===== config.mk =====
export PLATFORM = ihp-sg13g2
export DESIGN_NAME = match_controller
export DESIGN_NICKNAME = d
export VERILOG_FILES = /design/src/rtl/match_pkg.sv /design/src/rtl/sync_rise_detect.sv /design/src/rtl/match_controller.sv
export SDC_FILE = /design/constraint.sdc
export NUM_CORES = 1
export LEC_CHECK = 0
export BUFFER_PORTS_ARGS = -buffer_cell sg13g2_buf_2
export CAP_MARGIN = 20
export CORE_MARGIN = 24
export CORE_UTILIZATION = 40
export DETAILED_ROUTE_END_ITERATION = 10
export GPL_TIMING_DRIVEN = 0
export PLACE_DENSITY = 0.65
export SLEW_MARGIN = 20
export SYNTH_ARGS = -nofsm -noshare
export SYNTH_HDL_FRONTEND = slang
export SYNTH_SLANG_ARGS = --single-unit
export TNS_END_PERCENT = 10

===== constraint.sdc =====
create_clock -name clk -period 1.42 [get_ports clk]
set_input_delay 0.213 -clock clk [delete_from_list [all_inputs] [get_ports clk]]
set_output_delay 0.213 -clock clk [all_outputs]
set_load 0.02 [all_outputs]

===== src/rtl/match_pkg.sv =====
// Shared types for the match sequencer: FSM states and winner encoding.
package match_pkg;

    typedef enum logic [1:0] {
        IDLE  = 2'd0,
        PLAY  = 2'd1,
        SERVE = 2'd2,
        OVER  = 2'd3
    } state_t;

    typedef enum logic [1:0] {
        WIN_NONE = 2'b00,
        WIN_BLUE = 2'b01,
        WIN_RED  = 2'b10,
        WIN_DRAW = 2'b11
    } winner_t;

    function automatic winner_t win_code(input logic blue_win, input logic red_win);
        win_code = WIN_NONE;
        if (blue_win && red_win) win_code = WIN_DRAW;
        else if (blue_win)       win_code = WIN_BLUE;
        else if (red_win)        win_code = WIN_RED;
    endfunction

endpackage


===== src/rtl/sync_rise_detect.sv =====
// Two-flop synchronizer for an asynchronous level input, followed by a
// registered one-cycle pulse on each synchronized rising edge.
module sync_rise_detect (
    input  logic clk,
    input  logic rst_n,
    input  logic i_async,
    output logic o_rise
);

    logic r_sync1;
    logic r_sync2;
    logic r_prev;
    logic r_rise;

    always_ff @(posedge clk or negedge rst_n) begin
        if (!rst_n) begin
            r_sync1 <= 1'b0;
            r_sync2 <= 1'b0;
            r_prev  <= 1'b0;
            r_rise  <= 1'b0;
        end else begin
            r_sync1 <= i_async;
            r_sync2 <= r_sync1;
            r_prev  <= r_sync2;
            r_rise  <= r_sync2 & ~r_prev;
        end
    end

    assign o_rise = r_rise;

endmodule


===== src/rtl/match_controller.sv =====
// Match sequencer: counts toggle-encoded goals, runs the serve delay and
// decides the winner for the scoreboard overlay.
//
// state | meaning
// IDLE  | waiting for the first start press, ball dead
// PLAY  | ball alive, goals counted
// SERVE | ball dead at centre for SERVE_DELAY cycles, late goals still counted
// OVER  | a team reached WIN_SCORE, scores and winner frozen
module match_controller
    import match_pkg::*;
#(
    parameter int WIN_SCORE   = 5,
    parameter int SERVE_DELAY = 50000000,
    parameter int SCORE_WIDTH = 4
) (
    input  logic                   clk,
    input  logic                   rst_n,
    input  logic                   start_btn,
    input  logic                   blue_score_up,
    input  logic                   red_score_up,
    output logic                   game_initiated,
    output logic                   game_over,
    output logic [SCORE_WIDTH-1:0] blue_score,
    output logic [SCORE_WIDTH-1:0] red_score,
    output logic [1:0]             winner,
    output logic                   goal_pulse
);

    localparam int CNT_W = (SERVE_DELAY > 1) ? $clog2(SERVE_DELAY) : 1;
    localparam logic [CNT_W-1:0]       SERVE_LOAD = CNT_W'(SERVE_DELAY - 1);
    localparam logic [SCORE_WIDTH-1:0] WIN_VAL    = SCORE_WIDTH'(WIN_SCORE);
    localparam logic [SCORE_WIDTH-1:0] ONE        = SCORE_WIDTH'(1);

    state_t                 r_state;
    logic [CNT_W-1:0]       r_serve_cnt;
    logic                   r_armed;
    logic                   r_blue_hist;
    logic                   r_red_hist;
    logic                   r_game_initiated;
    logic                   r_game_over;
    logic [SCORE_WIDTH-1:0] r_blue_score;
    logic [SCORE_WIDTH-1:0] r_red_score;
    winner_t                r_winner;
    logic                   r_goal_pulse;

    logic                   w_start_rise;
    logic                   w_counting;
    logic                   w_blue_cnt;
    logic                   w_red_cnt;
    logic                   w_any_goal;
    logic [SCORE_WIDTH-1:0] w_blue_next;
    logic [SCORE_WIDTH-1:0] w_red_next;
    logic                   w_blue_win;
    logic                   w_red_win;
    logic                   w_win_any;

    sync_rise_detect u_start_sync (
        .clk     (clk),
        .rst_n   (rst_n),
        .i_async (start_btn),
        .o_rise  (w_start_rise)
    );

    // Toggles changing in IDLE/OVER still move the history, so they are absorbed.
    assign w_counting  = (r_state == PLAY) || (r_state == SERVE);
    assign w_blue_cnt  = w_counting & r_armed & (blue_score_up ^ r_blue_hist);
    assign w_red_cnt   = w_counting & r_armed & (red_score_up ^ r_red_hist);
    assign w_any_goal  = w_blue_cnt | w_red_cnt;

    assign w_blue_next = (w_blue_cnt && (r_blue_score < WIN_VAL)) ? r_blue_score + ONE : r_blue_score;
    assign w_red_next  = (w_red_cnt && (r_red_score < WIN_VAL)) ? r_red_score + ONE : r_red_score;
    assign w_blue_win  = w_blue_cnt && (w_blue_next == WIN_VAL);
    assign w_red_win   = w_red_cnt && (w_red_next == WIN_VAL);
    assign w_win_any   = w_blue_win | w_red_win;

    always_ff @(posedge clk or negedge rst_n) begin
        if (!rst_n) begin
            r_state          <= IDLE;
            r_serve_cnt      <= '0;
            r_armed          <= 1'b0;
            r_blue_hist      <= 1'b0;
            r_red_hist       <= 1'b0;
            r_game_initiated <= 1'b0;
            r_game_over      <= 1'b0;
            r_blue_score     <= '0;
            r_red_score      <= '0;
            r_winner         <= WIN_NONE;
            r_goal_pulse     <= 1'b0;
        end else begin
            // Ball controller toggles have no reset, so the first edge only captures them.
            r_armed      <= 1'b1;
            r_blue_hist  <= blue_score_up;
            r_red_hist   <= red_score_up;
            r_goal_pulse <= w_any_goal;

            case (r_state)
                IDLE: begin
                    if (w_start_rise) begin
                        r_state          <= PLAY;
                        r_game_initiated <= 1'b1;
                    end
                end
                PLAY, SERVE: begin
                    r_blue_score <= w_blue_next;
                    r_red_score  <= w_red_next;
                    if (w_win_any) begin
                        r_state          <= OVER;
                        r_game_initiated <= 1'b0;
                        r_game_over      <= 1'b1;
                        r_winner         <= win_code(w_blue_win, w_red_win);
                    end else if (w_any_goal) begin
                        r_state          <= SERVE;
                        r_game_initiated <= 1'b0;
                        r_serve_cnt      <= SERVE_LOAD;
                    end else if (r_state == SERVE) begin
                        if (r_serve_cnt == '0) begin
                            r_state          <= PLAY;
                            r_game_initiated <= 1'b1;
                        end else begin
                            r_serve_cnt <= r_serve_cnt - 1'b1;
                        end
                    end
                end
                OVER: begin
                    if (w_start_rise) begin
                        r_state      <= SERVE;
                        r_game_over  <= 1'b0;
                        r_blue_score <= '0;
                        r_red_score  <= '0;
                        r_winner     <= WIN_NONE;
                        r_serve_cnt  <= SERVE_LOAD;
                    end
                end
                default: begin
                    r_state          <= IDLE;
                    r_game_initiated <= 1'b0;
                    r_game_over      <= 1'b0;
                end
            endcase
        end
    end

    assign game_initiated = r_game_initiated;
    assign game_over      = r_game_over;
    assign blue_score     = r_blue_score;
    assign red_score      = r_red_score;
    assign winner         = r_winner;
    assign goal_pulse     = r_goal_pulse;

endmodule


==> impl_metrics.tcl, run 1 <==
set metrics [dict create \
    status "finished, violations left" \
    violations "setup timing" \
    crit_type "reg2reg" \
    path_max_fanout 8 \
    die_w_um 153.3 \
    totalWireLength_mm 8.208 \
    power_frac_seq_pct 56.4 \
    grt_pass1_wl_mm 12.98 \
    antenna_found_initial 0 \
    viasPerCell 6.384 \
    cp.arrival_ns 1.57 \
    hold_path.class "in2reg" \
    clkPwrFrac_pct 13.2 \
    htreeDepth 3 \
    intPower_mw 2.872 \
    drv_slew 0 \
    seq_area_frac_synth_pct 53.01 \
    clock_sinks 48 \
    synth.top_cell.area_share_pct 53.01 \
    power.switching_mw 1.091 \
    first_iter_violations 120 \
    cp_top_family "simple AND/OR/NAND/NOR gates" \
    area_growth_pct 17.06 \
    cts_tree "built" \
    synth_area_um2 4436 \
    ys.flop_type "dfrbpq_1" \
    root_buffer "buf_4" \
    timing.fmax_mhz 686.3 \
    drcViolationCount 0 \
    worst_slack_ns -0.03702 \
    maxCapViolCount 0 \
    worst_ep_required_time_ns 1.54 \
    postPlaceCellArea_um2 4699 \
    die_area_um2 23500 \
    power_frac_comb_pct 30.3 \
    yosysTopAreaCell "dfrbpq_1" \
    fin_nets 340 \
    synth_nets 271 \
    drive_gt1_share_pct 20.42 \
    total_power_mw 3.962 \
    start_util_pct 41.35 \
    startpoint_type "flip-flop" \
    first_pass_iters 4 \
    synth.most_common_cell "dfrbpq_1" \
    max_slew_margin_pct 88.99 \
    gp_congestion 0.4695 \
    netlist_instances 266 \
    swShare_pct 27.52 \
    cts_buffers 9 \
    grt_max_degree 9 \
    vias 2126 \
    clk_pin_slew_worst_paths_ns 0.05 \
    irDropWorstVdd_mv 6.664 \
    n_tap_cell 0 \
    n_fill_cell 644 \
    core_area_um2 10730 \
    wl_per_cell_um 24.65 \
    cp_cell_sequence "buf_8, xor2_1, nand4_1, nand3_1, a221oi_1, buf_4, buf_16, o21ai_1, a21o_1" \
    whs_ns 0.06735 \
    dp_hpwl_mm 5.734 \
    cp_slowest_cell "nand4_1" \
    syn_avg_cell_area_um2 16.68 \
    ios 18 \
    dp_cells 298 \
    drv_fanout 0 \
    rows 27 \
    clock_latency_ns 0.23 \
    p_leak_nw 369.4 \
    grt_use_total_pct 4.784 \
    grt_overflow_total 0 \
    clockBufferDepth 2 \
    synth_area_leaders "dfrbpq_1 (53%), o21ai_1 (8.0%), a21oi_1 (4.3%)" \
    final_util_pct 48.40 \
    port_buffers 17 \
    cp-end-kind "flip-flop" \
    setup_viol 3 \
    antennaDiodeCount 0 \
    die_height_um 153.3 \
    grt_pass1_vias 2057 \
    synth.distinct_cells 35 \
    finalCritPeriodShare_pct 102.6 \
    yosys_warnings 1 \
    rsz0062_at_grt "yes" \
    synth_commonest_cells "dfrbpq_1 (48), o21ai_1 (39), a21oi_1 (21), nand2_1 (19), nor2_1 (18)" \
    p_per_area_nw_per_um2 763.1 \
    finalNonFillerCells 333 \
    ys_ff_latch 48 \
    worst_pin_slew_ns 0.2760 \
    finalHoldViolCount 0 \
    slowest_delay_ns 0.25 \
    fin_skew_ns 0.006277 \
    layout_min_cycle_time_ns 1.457 \
    stdcell_area_um2 5193 \
    hold_buffers 0 \
    path_buf_inv 3 \
    ant_nets 0 \
]
==> per-layer routing <==
metal | up-vias | wire length, um | track usage (%) | share of wire [%]
Metal1 | 1108 | - | - | -
Metal3 | 72 | 3332 | 6.942 | 41
Metal5 | - | 4 | 0 | 0.049
Metal4 | 2 | 282 | 0 | 3.4
Metal2 | 944 | 4588 | 12.87 | 56
==> worst register-to-register path, stage delays in order (launching register included) <==
cell      delay [ns]
dfrbpq_2        0.21
buf_8           0.09
xor2_1          0.18
nand4_1         0.25
nand3_1         0.13
a221oi_1        0.08
buf_4           0.12
buf_16          0.08
o21ai_1         0.06
a21o_1          0.14
==> cell type report <==
cell class                      instances  area, um^2  area share (%)
Timing Repair Buffer                   60       575.2           11.08
Buffer                                  5       67.13           1.293
Clock buffer                            9       130.6           2.516
Sequential cell                        48        2368           45.60
Multi-Input combinational cell        195        1961           37.77
Inverter                               15       83.46           1.607
Tie cell                                1       7.258          0.1398
==> registers in the layout, indices dropped and copies added (netlist names) <==
| signal | count |
|---|---|
| game_over | 1 |
| goal_pulse | 1 |
| winner | 2 |
| u_start_sync.r_sync2 | 1 |
| red_score | 4 |
| r_red_hist | 1 |
| blue_score | 4 |
| game_initiated | 1 |
| u_start_sync.r_prev | 1 |
| u_start_sync.r_sync1 | 1 |
| r_armed | 1 |
| r_state | 2 |
| r_serve_cnt | 26 |
| u_start_sync.o_rise | 1 |
| r_blue_hist | 1 |
==> cell families (layout without fill, tap and decap cells) <==
group	count (synthesis)	after routing	synth area share [%]
compound gates	73	73	16.15
simple gates	112	112	23.39
mux	3	3	1.227
xor+xnor	7	7	2.290
buf+inv	22	89	3.763
other cells	1	1	0.1636
flops	48	48	53.01
==> repair_timing <==
action / 4_1_cts / 5_1_grt
setup buffers: 22 / 7
resized for setup: 24 / 18
endpoints found under the setup margin: 30 / 26
hold endpoints to repair: 0 / 0
pin swaps: 14 / 10
==> power groups by stage <==
stage                     combinational (mW)  sequential [mW]  clock (mW)
final                                   1.20             2.24       0.525
after global routing                    1.33             2.26       0.592
after CTS                               1.14             2.23       0.530
after detailed placement               0.962             2.25           0
after global placement                 0.903             2.24           0
after floorplan                        0.592             2.27           0
==> per-stage QoR <==
stage / TNS [ns] / setup WS (ns)
CTS: -0.1257 / -0.05156
floorplan: 0 / 0.02130
global placement: -5.389 / -0.3745
finish: -0.04628 / -0.03702
detailed placement: -9.751 / -0.6810
global route: -1.541 / -0.1302
==> placed cells by master (no fill, tap or decap), types with 2 or more instances in the layout <==
cell type and n:
o21ai_1 39, dfrbpq_1 39, buf_1 32, buf_2 25, a21oi_1 20, nand2_1 19, nor2_1 16, inv_1 14
nor3_1 12, buf_4 12, dfrbpq_2 9, and2_1 8, or2_1 8, nor2b_1 7, a21o_1 7, nand3_1 7
nand2b_1 6, a221oi_1 5, xnor2_1 4, buf_8 4, xor2_1 3, nand4_1 3, nor3_2 3, or2_2 3
nor4_1 3, mux2_1 3, nor4_2 2, or3_1 2, or4_1 2, or4_2 2, nand2b_2 2, nor2_2 2
nand3b_1 2
==> worst paths after layout <==
path | from | to | slack [ns] | depth (start not counted)
worst max-delay path | r_state[1] | r_serve_cnt[7] | -0.04 | 9
worst min-delay path | start_btn | u_start_sync.r_sync1 | 0.07 | 1
worst max register to register | r_state[1] | r_serve_cnt[7] | -0.04 | 9
worst min register to register | u_start_sync.r_sync1 | u_start_sync.r_sync2 | 0.20 | 0
max in group asynchronous | rst_n | r_serve_cnt[3] | 0.80 | 3
min in group asynchronous | rst_n | r_serve_cnt[19] | 0.28 | 2
(Power assumes the default switching activity.)
==> run 2, diff against run 1 <==
--- a/config.mk
+++ b/config.mk
@@ -10,7 +10,6 @@
 export CORE_MARGIN = 24
 export CORE_UTILIZATION = 40
 export DETAILED_ROUTE_END_ITERATION = 10
-export GPL_TIMING_DRIVEN = 0
 export PLACE_DENSITY = 0.65
 export SLEW_MARGIN = 20
 export SYNTH_ARGS = -nofsm -noshare
==> run 2 against run 1 <==
- the run now ends clean
- via count shrank 4.1%
- critical path depth shrank 2
- total power shrank 5.3%
- combinational power shrank 14%
- hold slack gained 0.00098 ns
- cell area shrank 3.1%
- routed wire length shrank 9.6%
- count of clock-buffer cells in the layout is the same
- largest cell class unchanged
- highest routed layer is now Metal4
==> impl_metrics.tcl, run 2 (same netlist as run 1, synthesis figures left out) <==
set metrics [dict create \
    largest_register "r_serve_cnt" \
    finalNonFillerCells 326 \
    largest_reg_flops 26 \
    viasPerCell 6.255 \
    ant_nets 0 \
    crit_type "reg2reg" \
    cts_buffers 9 \
    stdcell_area_um2 5030 \
    max_slew_margin_pct 90.02 \
    drive_gt1_share_pct 14.11 \
    root_buffer "buf_4" \
    setup_viol 0 \
    clkPwrFrac_pct 13.8 \
    drcViolationCount 0 \
    die_area_um2 23500 \
    layout_commonest_cell "dfrbpq_1" \
    p_leak_nw 374.4 \
    cp_cell_sequence "or4_1, or4_2, nor3_2, nand2b_2, buf_8, o21ai_1, mux2_1" \
    clock_latency_ns 0.23 \
    fin_nets 333 \
    die_height_um 153.3 \
    n_tap_cell 0 \
    gp_congestion 0.4696 \
    start_util_pct 41.35 \
    ios 18 \
    drv_slew 0 \
    rows 27 \
    grt_use_total_pct 4.468 \
    status "complete, no violations" \
    startpoint_type "flip-flop" \
    irDropWorstVdd_mv 4.936 \
    cp-end-kind "flip-flop" \
    hold_path.class "in2reg" \
    layout_common_cells "dfrbpq_1 (47), o21ai_1 (39), buf_1 (32), buf_2 (22), a21oi_1 (21)" \
    die_w_um 153.3 \
    cp.arrival_ns 1.45 \
    power.switching_mw 1.016 \
    first_iter_violations 152 \
    clockBufferDepth 2 \
    grt_pass1_vias 2060 \
    grt_max_degree 9 \
    path_buf_inv 1 \
    power_frac_seq_pct 58.9 \
    n_fill_cell 662 \
    hold_buffers 0 \
    grt_overflow_total 0 \
    slowest_delay_ns 0.23 \
    p_per_area_nw_per_um2 746.2 \
    swShare_pct 27.06 \
    wl_per_cell_um 22.77 \
    drv_fanout 0 \
    antenna_found_initial 0 \
    finalHoldViolCount 0 \
    core_area_um2 10730 \
    regArea_um2 2353 \
    cts_tree "built" \
    cp_slowest_cell "or4_1" \
    dp_cells 312 \
    grt_pass1_wl_mm 12.23 \
    rsz0062_at_grt "yes" \
    antennaDiodeCount 0 \
    timing.fmax_mhz 747.9 \
    worst_slack_ns 0.08299 \
    intPower_mw 2.737 \
    whs_ns 0.06833 \
    fin_skew_ns 0.005528 \
    area_growth_pct 13.37 \
    htreeDepth 3 \
    postPlaceCellArea_um2 4803 \
    multiInputGateArea_um2 1940 \
    pre_cts_ws_ns 0.01476 \
    port_buffers 17 \
    total_power_mw 3.753 \
    totalWireLength_mm 7.424 \
    finalCritPeriodShare_pct 94.16 \
    clk_pin_slew_worst_paths_ns 0.05 \
    worst_ep_required_time_ns 1.54 \
    cp_top_family "simple AND/OR/NAND/NOR gates" \
    dp_hpwl_mm 5.699 \
    vias 2039 \
    worst_pin_slew_ns 0.2504 \
    power_frac_comb_pct 27.3 \
    maxCapViolCount 0 \
    first_pass_iters 4 \
    clock_sinks 48 \
    layout_min_cycle_time_ns 1.337 \
    path_max_fanout 6 \
]
[run 2: cell types whose count changed in the layout (fill, tap and decap cells not counted), sizes merged]
| cell | change |
|---|---|
| buf | -7 |
[run 2: power by group through the flow]
stage	Sequential [mW]	Clock, mW	Combinational [mW]
floorplan	2.27	0	0.592
global placement	2.22	0	0.959
detailed placement	2.23	0	0.975
CTS	2.21	0.529	0.983
global route	2.24	0.579	1.16
finish	2.21	0.517	1.03
[run 2: metrics by stage]
stage               util [%]  TNS [ns]
floorplan                  -         0
global placement       44.77         0
detailed placement     44.77         0
CTS                    45.98         0
global route           46.88  -0.02526
finish                 46.88         0
[run 2: what timing repair did]
| action | 4_1_cts | 5_1_grt |
|---|---|---|
| resized for setup | 0 | 10 |
| setup buffers | 0 | 5 |
| setup endpoints to repair | 0 | 25 |
[run 2: final timing paths]
kind	from	cells past startpoint	slack [ns]	to
setup / recovery	r_serve_cnt[15]	7	0.08	r_serve_cnt[10]
hold / removal	start_btn	1	0.07	u_start_sync.r_sync1
setup reg to reg	r_serve_cnt[15]	7	0.08	r_serve_cnt[10]
hold reg to reg	u_start_sync.r_sync1	0	0.20	u_start_sync.r_sync2
max in group asynchronous	rst_n	3	0.79	winner[1]
min in group asynchronous	rst_n	1	0.25	r_serve_cnt[18]
[run 2: worst reg2reg max path, stage delays in order, from the launching register on]
cell and delay [ns]:
dfrbpq_1 0.19, or4_1 0.23, or4_2 0.23, nor3_2 0.14, nand2b_2 0.16, buf_8 0.10, o21ai_1 0.06, mux2_1 0.12
[run 2: layer usage]
layer / wire length [um] / vias to the layer above / track usage, %
Metal4: 141 / 0 / 0
Metal1: - / 1090 / -
Metal2: 4198 / 918 / 11.80
Metal5: 0 / - / 0
Metal3: 3084 / 31 / 6.660
[run 2: cell type report]
cell class / instances / share of cell area [%]
Clock buffer: 9 / 2.597
Tie cell: 1 / 0.1443
Multi-Input combinational cell: 195 / 38.56
Sequential cell: 48 / 46.79
Timing Repair Buffer: 58 / 10.28
Inverter: 15 / 1.623
==> run 3, diff against run 2 <==
--- a/config.mk
+++ b/config.mk
@@ -10,7 +10,7 @@
 export CORE_MARGIN = 24
 export CORE_UTILIZATION = 40
 export DETAILED_ROUTE_END_ITERATION = 10
-export PLACE_DENSITY = 0.65
+export PLACE_DENSITY = 0.63
 export SLEW_MARGIN = 20
 export SYNTH_ARGS = -nofsm -noshare
 export SYNTH_HDL_FRONTEND = slang
==> constraint.sdc (replaced) <==
create_clock -name clk -period 1.7 [get_ports clk]
set_input_delay 0.255 -clock clk [delete_from_list [all_inputs] [get_ports clk]]
set_output_delay 0.255 -clock clk [all_outputs]
set_load 0.02 [all_outputs]
==> run 3 against run 2 <==
- sequential power is 16% lower
- flip-flop and latch count unchanged
- first-iteration DRC count is 48% lower
- global-route usage shrank 0.15 points
- register-to-register slack better by 0.06 ns
- sequential share of layout area grew 2.0 points
- hold slack better by 0.040 ns
- non-clock buffer count decreased by 17
- combinational power shrank 25%
==> impl_metrics.tcl, run 3 (same netlist as run 1, synthesis figures left out) <==
set metrics [dict create \
    die_area_um2 23500 \
    grt_max_degree 9 \
    worstReg2RegEnd "r_serve_cnt[10]" \
    timing.fmax_mhz 643.5 \
    clk_pin_slew_worst_paths_ns 0.05 \
    grt_pass1_wl_mm 11.71 \
    startpoint "r_serve_cnt[12]" \
    first_pass_iters 4 \
    layout_common_cells "dfrbpq_1 (48), o21ai_1 (39), buf_1 (22), a21oi_1 (21), nand2_1 (19)" \
    path_buf_inv 1 \
    hold_path.class "in2reg" \
    fin_skew_ns 0.007639 \
    grt_pass1_vias 1946 \
    rsz0062_at_grt "no" \
    dp_cells 298 \
    status "complete, no violations" \
    max_slew_margin_pct 89.67 \
    cp_slowest_cell "or4_2" \
    crit_type "reg2reg" \
    die_height_um 153.3 \
    clockBufferDepth 2 \
    finalNonFillerCells 309 \
    stdcell_area_um2 4819 \
    r2r_setup_slack_ns 0.15 \
    clock_latency_ns 0.23 \
    first_iter_violations 79 \
    core_area_um2 10730 \
    worst_ep_required_time_ns 1.81 \
    maxCapViolCount 0 \
    antennaDiodeCount 0 \
    gp_congestion 0.4764 \
    cp_top_family "simple AND/OR/NAND/NOR gates" \
    postPlaceCellArea_um2 4672 \
    port_buffers 17 \
    fin_nets 316 \
    slowest_delay_ns 0.27 \
    viasPerCell 6.382 \
    largest_reg_flops 26 \
    reg2reg_depth 7 \
    root_buffer "buf_4" \
    hold_end "u_start_sync.r_sync1" \
    cp.arrival_ns 1.67 \
    grt_use_total_pct 4.321 \
    clock_sinks 48 \
    rows 27 \
    antenna_found_initial 0 \
    wl_metal2_mm 3.691 \
    die_w_um 153.3 \
    area_growth_pct 8.630 \
    wl_metal3_mm 3.449 \
    htreeDepth 3 \
    irDropWorstVdd_mv 5.216 \
    n_tap_cell 0 \
    wl_per_cell_um 23.60 \
    totalWireLength_mm 7.291 \
    layout_commonest_cell "dfrbpq_1" \
    finalCritPeriodShare_pct 91.42 \
    wl_metal4_um 142 \
    start_util_pct 41.35 \
    ios 18 \
    cts_tree "built" \
    vias 1972 \
    p_leak_nw 392.7 \
    p_per_area_nw_per_um2 634.5 \
    layout_min_cycle_time_ns 1.554 \
    cts_setup_buffers 0 \
    drv_slew 0 \
    ant_nets 0 \
    drcViolationCount 0 \
    drive_gt1_share_pct 11.00 \
    cp-end-kind "flip-flop" \
    finalHoldViolCount 0 \
    cts_resized 0 \
    total_power_mw 3.058 \
    dp_hpwl_mm 5.613 \
    worstHoldStart "start_btn" \
    r2r-start "r_serve_cnt[12]" \
    worst_pin_slew_ns 0.2591 \
    cts_buffers 9 \
    setup_viol 0 \
    setup_tns_ns 0 \
    whs_ns 0.1088 \
    hold_buffers 0 \
    whs_path_depth 1 \
    startpoint_type "flip-flop" \
    largest_register "r_serve_cnt" \
    drv_fanout 0 \
    grt_overflow_total 0 \
    path_max_fanout 6 \
    cp_cell_sequence "or4_1, or4_2, nor3_2, nand2b_2, buf_1, o21ai_1, mux2_1" \
]
run 3: metrics by stage:
stage,utilization [%],worst slack (ns)
global route,44.92,0.04807
CTS,44.77,0.1459
floorplan,-,0.3013
global placement,43.55,0.2048
finish,44.92,0.1459
detailed placement,43.55,0.1167
run 3: worst max-delay path by stage:
stage	endpoint	slack, ns	cells after the start
finish	r_serve_cnt[10]	0.15	7
global route	r_serve_cnt[17]	0.05	8
CTS	r_serve_cnt[4]	0.15	8
detailed placement	r_serve_cnt[4]	0.12	8
global placement	r_serve_cnt[7]	0.20	8
floorplan	r_serve_cnt[18]	0.30	8
run 3: power breakdown:
group / switching [mW] / internal [mW]
registers: 0.118 / 1.74
clock network: 0.235 / 0.195
logic: 0.477 / 0.294
total: 0.830 / 2.23
run 3: worst reg2reg max path: stages (launching register included):
cell	delay [ns]
dfrbpq_1	0.22
or4_1	0.26
or4_2	0.27
nor3_2	0.15
nand2b_2	0.17
buf_1	0.16
o21ai_1	0.10
mux2_1	0.12
run 3: routing by layer:
layer	vias to the layer above	global-route usage, %	part of all wire (%)
Metal1	1059	-	-
Metal3	32	7.209	47
Metal2	879	10.42	51
Metal4	2	0	1.9
Metal5	-	0	0.096
run 3: cell type report:
cell class | count | area [um^2]
flip-flops and latches | 48 | 2351
tie cells | 1 | 7.258
fillers | 641 | 5910
repair buffers | 41 | 337.5
multi-input cells | 195 | 1911
inverters | 15 | 81.65
clock buffers | 9 | 130.6
